## src/rtl/wrr_burst_arbiter.sv

```systemverilog
// wrr_burst_arbiter: weighted round-robin arbiter that holds each grant for a burst of up to weight[i] transactions
module wrr_burst_arbiter #(
  parameter int N     = 4,
  parameter int CNT_W = 4
) (
  input  logic                 clk,
  input  logic                 rst,
  input  logic [N-1:0]         req,
  input  logic [N*CNT_W-1:0]   weight,
  input  logic                 done,
  output logic [N-1:0]         grant,
  output logic [$clog2(N)-1:0] grant_id,
  output logic                 busy
);
  localparam int IW = $clog2(N);
  typedef enum logic {IDLE, GRANT} state_t;
  state_t           r_state;
  logic [IW-1:0]    r_ptr;
  logic [CNT_W-1:0] r_credit;
  logic             w_release;
  logic [IW-1:0]    w_ptr;
  logic [IW-1:0]    w_sel;
  logic             w_found;
  logic [CNT_W-1:0] w_wt;
  logic [CNT_W-1:0] w_credit;
  // release decision, rotated search start, and first requester at or after it (lowest offset wins)
  always_comb begin
    w_release = (r_state == GRANT) && done && (r_credit <= CNT_W'(1) || !req[grant_id]);
    w_ptr     = w_release ? ((grant_id == IW'(N-1)) ? '0 : grant_id + IW'(1)) : r_ptr;
    w_sel     = '0;
    w_found   = 1'b0;
    for (int k = N-1; k >= 0; k--) begin
      if (req[(int'(w_ptr) + k) % N]) begin
        w_sel   = IW'((int'(w_ptr) + k) % N);
        w_found = 1'b1;
      end
    end
    w_wt     = weight[w_sel*CNT_W +: CNT_W];
    w_credit = (w_wt == '0) ? CNT_W'(1) : w_wt;
  end
  // grant FSM: load a new owner from idle or on release (no bubble), otherwise count down the burst
  always_ff @(posedge clk) begin
    if (rst) begin
      r_state  <= IDLE;
      r_ptr    <= '0;
      r_credit <= '0;
      grant    <= '0;
      grant_id <= '0;
      busy     <= 1'b0;
    end else if ((r_state == IDLE) || w_release) begin
      r_ptr    <= w_ptr;
      r_state  <= w_found ? GRANT : IDLE;
      r_credit <= w_found ? w_credit : '0;
      grant    <= w_found ? (N'(1) << w_sel) : '0;
      grant_id <= w_found ? w_sel : '0;
      busy     <= w_found;
    end else if (done) begin
      r_credit <= r_credit - CNT_W'(1);
    end
  end
endmodule
```

## config.mk

```make
export PLATFORM = asap7
export DESIGN_NAME = wrr_burst_arbiter
export DESIGN_NICKNAME = d
export VERILOG_FILES = /design/src/rtl/wrr_burst_arbiter.sv
export SDC_FILE = /design/constraint.sdc
export NUM_CORES = 1
export LEC_CHECK = 0
export BUFFER_PORTS_ARGS = -buffer_cell BUFx2_ASAP7_75t_R
export CORE_AREA = 1.5 1.5 8.1 8.3
export CORNER = TC
export CTS_BUF_LIST = BUFx8_ASAP7_75t_R
export CTS_CLUSTER_DIAMETER = 40
export DETAILED_ROUTE_END_ITERATION = 8
export DIE_AREA = 0 0 9.6 9.8
export SKIP_LAST_GASP = 1
export SLEW_MARGIN = 20
export SYNTH_ARGS = -nofsm -noshare
export SYNTH_HDL_FRONTEND = slang
export SYNTH_SLANG_ARGS = --single-unit
export TNS_END_PERCENT = 100
```

## constraint.sdc

```tcl
# times in ps, capacitances in fF
create_clock -name clk -period 510 [get_ports clk]
set_input_delay 76.5 -clock clk [delete_from_list [all_inputs] [get_ports clk]]
set_output_delay 76.5 -clock clk [all_outputs]
set_load 10 [all_outputs]
```

After elaboration in Yosys (flattened, before gate mapping)

Cells that the tools add are included.

Add/sub/neg operators: 5
$mul: 0
Div/mod/pow operators: 0
$lt $le $gt $ge: 6
Equality and inequality tests: 1
Shift-type cells: 2
Multiplexer cells: 30
Bitwise gates (word level): 4
Reductions and logical operators: 10

Operators by type and width:

| operator                                                        | count |
|---|---|
| 2-to-1 mux 4 bit                                                | 5 |
| indexed part select 16 x 5 -> 4 bit                             | 1 |
| 2-to-1 mux 2 bit                                                | 7 |
| 2-to-1 mux 1 bit                                                | 13 |
| < comparator 3 x 4 -> 1 bit (second input constant)             | 3 |
| binary-select mux 1 bit (select 2 bit)                          | 5 |
| < comparator 2 x 3 -> 1 bit (second input constant)             | 2 |
| OR reduction 2 bit                                              | 3 |
| adder 2 x 1 -> 2 bit (second input constant)                    | 2 |
| adder 2 bit (second input constant)                             | 2 |
| less-or-equal comparator 4 x 1 -> 1 bit (second input constant) | 1 |
| logical NOT 4 bit                                               | 1 |
| left shift 1 x 2 -> 4 bit (first input constant)                | 1 |
| subtractor 4 x 1 -> 4 bit (second input constant)               | 1 |
| AND 1 bit (first input constant)                                | 3 |
| == test 2 bit (second input constant)                           | 1 |
| logical AND 1 bit                                               | 2 |
| logical OR 1 bit                                                | 2 |
| nonzero test 2 bit                                              | 1 |
| logical NOT 1 bit                                               | 1 |
| inverter 1 bit                                                  | 1 |

Register bits: 14
Latch bits: 0
RAM bits: 0
Bits in read-only memories: 0
Logic and storage cells: 64
Memories kept: 0

Depth between registers and ports, before layout

Gate-level depths: netlist (run 1).

Depth in word-level cells: 21
Gate-level depth with buffers: 12

Least setup slack after synthesis (run 1)

OpenSTA, ideal clock, no wires.

Kind: flip-flop to flip-flop
From: register grant_id[1]
To: register r_credit[0]
Data arrival time: 404.5 ps
Slack: 85.6 ps
Stages on the path, launching flop included: 12
Cell sequence: DFFHQNx1 -> INVx2 -> AND3x1 -> AOI21x1 -> AND5x1 -> OR3x1 -> OR4x2 -> BUFx6f -> AO221x1 -> AOI22x1 -> OA211x2 -> OA31x2

Word-level cells in the longest chain between the ends: 19
Elaborated cells between the ends (all ways): 38
Those cells by class: 4 x add/sub; 1 x eq/ne; 1 x shift; 26 x mux; 6 x reduce/logical

Ends and longest elaborated chain:

| element                                             | line   | text |
|---|---|---|
| from (decl)                                         | 12     | `output logic [$clog2(N)-1:0] grant_id,` |
| from (signal assigned)                              | 55     | `grant_id <= w_found ? w_sel : '0;` |
| binary-select mux 1 bit (select 2 bit)              | 28     | `w_release = (r_state == GRANT) && done && (r_credit <= CNT_W'(1) \|\| !req[grant_id]);` |
| 2-to-1 mux 1 bit (not written as such)              | 28     |  |
| logical NOT 1 bit                                   | 28     |  |
| logical OR 1 bit                                    | 28     |  |
| logical AND 1 bit                                   | 28     |  |
| 2-to-1 mux 2 bit                                    | 29     | `w_ptr = w_release ? ((grant_id == IW'(N-1)) ? '0 : grant_id + IW'(1)) : r_ptr;` |
| adder 2 bit                                         | 33, 34 |  |
| binary-select mux 1 bit (select 2 bit)              | 33     | `if (req[(int'(w_ptr) + k) % N]) begin` |
| 2-to-1 mux 1 bit (not written as such) (2 in a row) | 33     |  |
| 2-to-1 mux 2 bit (4 in a row)                       | 33     |  |
| indexed part select 16 x 5 -> 4 bit                 | 38     | `w_wt = weight[w_sel*CNT_W +: CNT_W];` |
| logical NOT 4 bit                                   | 39     | `w_credit = (w_wt == '0) ? CNT_W'(1) : w_wt;` |
| 2-to-1 mux 4 bit                                    | 39     |  |
| 2-to-1 mux 4 bit                                    | 53     | `r_credit <= w_found ? w_credit : '0;` |
| 2-to-1 mux 4 bit                                    | 50     | `end else if ((r_state == IDLE) \|\| w_release) begin` |
| to (signal assigned)                                | 53     |  |
| to (signal assigned)                                | 58     | `r_credit <= r_credit - CNT_W'(1);` |
| to (decl)                                           | 19     | `logic [CNT_W-1:0] r_credit;` |

Several ways; a longest one is shown, not always the timed one. The select of a mux whose other input is x is not followed.
A chain may end at the register's enable or synchronous reset.

Worst setup path in the final report (run 1)

From: register grant_id[0]
To: register r_credit[0]

Same word-level chain as after synthesis.

==> reports/results.ini, run 1 <==
[timing]
relSlewSlack = 0.703
min_period_ps = 434
final-setup-viol-count = 0
hold_viol_final = 0
final-max-slew-violation-count = 0
fin_skew_ps = 1.12
rsz0062_at_grt = false
period_share = 0.851
fmax_ghz = 2.30
worstMarginPinSlew_ps = 94.9
fin_setup_tns_ps = 0

[power_and_ir_drop]
power_w = 0.000128
p_sw_w = 0.0000456
p_int_w = 0.0000826
swShare = 0.355
seqPwrFrac = 0.314
combinationalPowerShare = 0.443
clkPwrFrac = 0.243
p_leak_nw = 16.2
ir_drop_v = 0.00147
p_per_area_nw_per_um2 = 6300

[clock_network]
clock-root-buffer = BUFx8
clk_pin_slew_ps = 13
insertion_delay_ps = 43
post_cts_resized = 0
cts_buffers = 3
clockBufferDepth = 2
ctsHoldBuffers = 0
cts_tree = done
cts_setup_buffers = 0
h-tree-depth = 1
cts.sink_count = 13

[die]
fp.dieW_um = 9.60
die_area_um2 = 94.1
core-area_um2 = 42.7
pin_count = 30
rows = 24
die_y_um = 9.80
start_util = 0.392

[logic_synthesis]
async_reset_ff_frac = 0
yosys_warnings = 1
ys_ff_latch = 13
synth_comb_area_leader = compound AO/OA/AOI/OAI gates
ys_seq_area_frac = 0.227
synth_compound_area_frac = 0.350
synth-simple-area-share = 0.324
syn_nets = 161
synth_xor_xnor_area_share = 0.0288
ys.flop_type = DFFHQNx1
synthCells = 138
netlist_area_um2 = 16.7
avgSynthCellArea_um2 = 0.121
synthAdderAreaFrac = 0
ys_types = 34

[placement]
gp_congestion = 0.498
dp_cells = 211
dp_hpwl_um = 315
port_buffers = 29

[global_routing]
grt_pass1_wl_um = 605
grt_pass1_vias = 1318
track_usage = 0.0495
grt_remaining_overflow = 0
grt_max_degree = 14

[worst_setup_path]
crit_path_end_kind = flip-flop
setup.worst_path.start_class = flip-flop
cp_data_arrival_time_ps = 466
path_class = reg -> reg
critical_path.max_fanout = 13
cp_slowest_cell = DFFHQNx1
worstPathRequired_ps = 542
critPathTopFamily = compound AO/OA/AOI/OAI gates
crit_buf_inv = 0
slowest_delay_ps = 83
path_cells = NOR2x2 -> AO21x1 -> AO21x2 -> OR3x1 -> AND4x2 -> OR4x2 -> AO221x2 -> AOI22x1 -> OA211x2 -> OA31x2

[cells_and_area]
drive_gt1_frac = 0.437
diodes = 0
area_growth_pct = 21.8
fin_cells = 215
seq_area_um2 = 3.79
multi_input_area_um2 = 11.8
nets = 191
fillers = 235

[routing]
routed_via_density = 6.52
m4_length_um = 36
drt_iter0_drc = 47
routed_wl_um = 386
vias = 1401
wl_m2_um = 155
wl_m3_um = 174
wl_per_cell_um = 1.80
ant_nets = 0
drc = 0
drt-pass1-iter-count = 4

[job]
maxCapViolations = 0

[hold_path]
min-delay-path-class = in -> reg

[run_status]
status = completed

worst register-to-register path, stage by stage, from the launching register on:
cell      delay, ps
DFFHQNx1         83
NOR2x2           24
AO21x1           30
AO21x2           36
OR3x1            43
AND4x2           27
OR4x2            64
AO221x2          47
AOI22x1          14
OA211x2          29
OA31x2           26
Yosys cell counts, types with 2 or more instances:
cell type / instances / area [µm²]
AOI211x1: 2 / 0.350
XNOR2x2: 3 / 0.481
AND3x1: 14 / 1.22
DFFHQNx1: 13 / 3.79
AO21x1: 7 / 0.612
AOI21x1: 7 / 0.816
BUFx2: 2 / 0.146
AND4x2: 3 / 0.350
INVx1: 14 / 0.612
BUFx6f: 2 / 0.292
AO32x1: 3 / 0.350
AO221x1: 5 / 0.729
NAND2x1: 4 / 0.350
OR3x1: 8 / 0.700
AOI221x1: 3 / 0.612
AO21x2: 2 / 0.204
NOR2x1: 7 / 0.612
OA21x2: 7 / 0.714
AND4x1: 2 / 0.204
AND2x2: 11 / 0.962
OA211x2: 6 / 0.700
kinds of logic after synthesis:
kind of cell,count (synthesis)
AND/OR/NAND/NOR,56
AO/OA/AOI/OAI,46
buffers and inverters,20
flip-flops,13
XOR/XNOR,3
final timing paths:
| check | slack [ps] | cells past startpoint | from | endpoint |
|---|---|---|---|---|
| worst max-delay path | 76 | 10 | grant_id[0] | r_credit[0] |
| worst min register to register | 70 | 2 | grant[3] | grant[3] |
| worst max register to register | 76 | 10 | grant_id[0] | r_credit[0] |
| worst min-delay path | 57 | 2 | rst | r_credit[1] |
metrics by stage:
stage | hold WS (ps) | area (µm²) | setup WS (ps) | utilization
global placement | 69.2 | 19.8 | 69.0 | 0.464
global route | 60.2 | 20.4 | 69.5 | 0.477
detailed placement | 69.9 | 19.8 | 65.0 | 0.464
CTS | 57.4 | 20.4 | 79.3 | 0.477
finish | 57.1 | 20.4 | 75.9 | 0.477
floorplan | 67.8 | 16.7 | 85.6 | -
power by group through the flow:
stage / Clock [W] / Combinational (W) / Sequential [W]
after floorplan: 0 / 0.0000500 / 0.0000399
after global placement: 0 / 0.0000567 / 0.0000411
after detailed placement: 0 / 0.0000566 / 0.0000412
after CTS: 0.0000316 / 0.0000568 / 0.0000404
after global routing: 0.0000325 / 0.0000591 / 0.0000406
final: 0.0000311 / 0.0000568 / 0.0000403
sequential cells by signal, indices dropped and copies added, names as in the netlist:
register  cells
r_credit      4
r_ptr         2
busy          1
grant         4
grant_id      2
metal layers:
layer	global-route usage	up-vias	share of wire
M1	-	575	-
M6	0	0	0
M4	0.0236	23	0.093
M7	0	-	0
M5	0.0202	0	0.052
M3	0.0856	74	0.45
M2	0.114	729	0.40
placed cells by master (no fill, tap or decap), drive strengths merged, types with 6 or more instances in the layout:
cell / n
OR3: 8
BUF: 32
OA21: 7
AND3: 14
OA211: 6
AO21: 9
INV: 17
AND2: 11
DFFHQN: 13
AO221: 6
NOR2: 8
AOI21: 7
area by class of cell:
type	count	share of cell area
Multi-Input combinational cell	105	0.577
Sequential cell	13	0.186
Timing Repair Buffer	29	0.104
Tap cell	48	0.0687
Inverter	16	0.0365
Clock buffer	3	0.0258
Clock inverter	1	0.00215
(Power assumes the default switching activity.)
==> run 2, diff against run 1 <==
Settings changed: RECOVER_POWER set to 50.
==> run 2 against run 1 <==
Hold slack worse by 0.45 ps. Sequential power barely moved. Critical endpoint unchanged. Sequential cell count stayed put. Worst setup slack got worse by 5.7 ps. Highest routed layer unchanged. Final cell count unchanged. Non-clock buffer count did not move. Via count decreased by 1.1%. Global-route usage stayed put. Cell area fell by 0.29%. Die area unchanged. Maximum frequency shrank 1.3%.
==> reports/results.ini, run 2 (same netlist as run 1, synthesis figures left out) <==
[run_status]
status = completed

[cells_and_area]
multi_input_area_um2 = 11.7  ; -0.12%
final_cell_mix = BUFx2, INVx1, AND3x1
nets = 191  ; unchanged
diodes = 0  ; unchanged
area_growth_pct = 21.4
seq_area_um2 = 3.79  ; unchanged
fillers = 235  ; unchanged
drive_gt1_frac = 0.419  ; -0.0180
final_area_um2 = 20.3  ; -0.29%
fin_cells = 215  ; unchanged
final_common_cell = BUFx2
largest_registers = grant: 4 flops, r_credit: 4 flops

[timing]
worstMarginPinSlew_ps = 95.5  ; +0.557 ps
final-max-slew-violation-count = 0  ; unchanged
layout_setup_ws_ps = 70.2  ; -5.67 ps
final-setup-viol-count = 0  ; unchanged
rsz0062_at_grt = false
period_share = 0.862  ; +0.0111
fmax_ghz = 2.27  ; -1.3%
relSlewSlack = 0.702  ; -0.00174
hold_viol_final = 0  ; unchanged
fin_setup_tns_ps = 0  ; unchanged
fin_skew_ps = 1.10  ; -0.0200 ps
min_period_ps = 440  ; +5.67 ps

[clock_network]
cts_buffers = 3  ; unchanged
clock-root-buffer = BUFx8
clk_pin_slew_ps = 13  ; about the same
cts_tree = done
h-tree-depth = 1  ; unchanged
cts_setup_buffers = 0  ; unchanged
cts.sink_count = 13  ; unchanged
ctsHoldBuffers = 0  ; unchanged
insertion_delay_ps = 43  ; about the same
post_cts_resized = 0  ; unchanged
clockBufferDepth = 2  ; unchanged

[placement]
dpl-instance-area_um2 = 19.8  ; unchanged
dp_cells = 211  ; unchanged
port_buffers = 29  ; unchanged
gp_congestion = 0.498  ; unchanged
pre_cts_ws_ps = 65.0  ; unchanged
dp_hpwl_um = 315  ; unchanged

[global_routing]
grt_pass1_wl_um = 605  ; unchanged
track_usage = 0.0495  ; unchanged
grt_remaining_overflow = 0  ; unchanged
grt_max_degree = 14  ; unchanged
grt_pass1_vias = 1318  ; unchanged

[die]
die_y_um = 9.80  ; unchanged
rows = 24  ; unchanged
core-area_um2 = 42.7  ; unchanged
die_area_um2 = 94.1  ; unchanged
start_util = 0.392  ; unchanged
fp.dieW_um = 9.60  ; unchanged
pin_count = 30  ; unchanged

[worst_setup_path]
worstPathRequired_ps = 542  ; about the same
setup.worst_path.start_class = flip-flop
path_class = reg -> reg
cp_data_arrival_time_ps = 472  ; +6 ps
critical_path.max_fanout = 13  ; unchanged
crit_path_end_kind = flip-flop

[routing]
ant_nets = 0  ; unchanged
routed_via_density = 6.44  ; -1.1%
drc = 0  ; unchanged
drt-pass1-iter-count = 4  ; unchanged
vias = 1385  ; -1.1%
routed_wl_um = 385  ; -0.26%
wl_per_cell_um = 1.79  ; -0.26%
drt_iter0_drc = 47  ; unchanged

[job]
maxCapViolations = 0  ; unchanged

[power_and_ir_drop]
p_per_area_nw_per_um2 = 6300  ; +0.12%
p_leak_nw = 16.0  ; -0.80%
ir_drop_v = 0.00147  ; about the same

[hold_path]
min-delay-path-class = in -> reg

## run 2: worst max-delay path, cell delays in order (launching register included)
cell and delay (ps):
DFFHQNx1 84, NOR2x2 22, AO21x1 30, AO21x1 39
OR3x1 45, AND4x2 26, OR4x2 64, AO221x2 46
AOI22x1 14, OA211x2 29, OA31x2 26
## run 2: per-layer routing
layer	wire [µm]	vias to the layer above	track usage	part of all wire
M1	-	575	-	-
M2	153	715	0.114	0.40
M3	175	72	0.0856	0.45
M4	36	23	0.0236	0.094
M5	20	0	0.0202	0.052
M6	0	0	0	0
M7	0	-	0	0
## run 2: path summary, 6_finish.rpt
kind                            depth (start not counted)        start          end  slack [ps]
worst max register to register                         10  grant_id[0]  r_credit[0]          70
worst min-delay path                                    2          rst  r_credit[1]          57
worst max-delay path                                   10  grant_id[0]  r_credit[0]          70
worst min register to register                          2     grant[3]     grant[3]          70
## run 2: layout make-up
cell class / instances / area share
clock buffers: 3 / 0.0258
clock inverters: 1 / 0.00215
inverters: 16 / 0.0345
multi-input cells: 105 / 0.578
flip-flops and latches: 13 / 0.187
well taps: 48 / 0.0689
repair buffers: 29 / 0.104
## run 2: power by group
| part | internal, W | switching, W |
|---|---|---|
| combinational | 0.0000262 | 0.0000305 |
| sequential | 0.0000361 | 0.00000408 |
| clock | 0.0000203 | 0.0000109 |
| total | 0.0000825 | 0.0000455 |
## run 2: per-stage QoR
| stage | util | power [W] | hold slack [ps] |
|---|---|---|---|
| floorplan | - | 0.0000899 | 67.8 |
| global placement | 0.464 | 0.0000978 | 69.2 |
| detailed placement | 0.464 | 0.0000977 | 69.9 |
| CTS | 0.477 | 0.000129 | 57.4 |
| global route | 0.476 | 0.000132 | 60.2 |
| finish | 0.476 | 0.000128 | 56.6 |
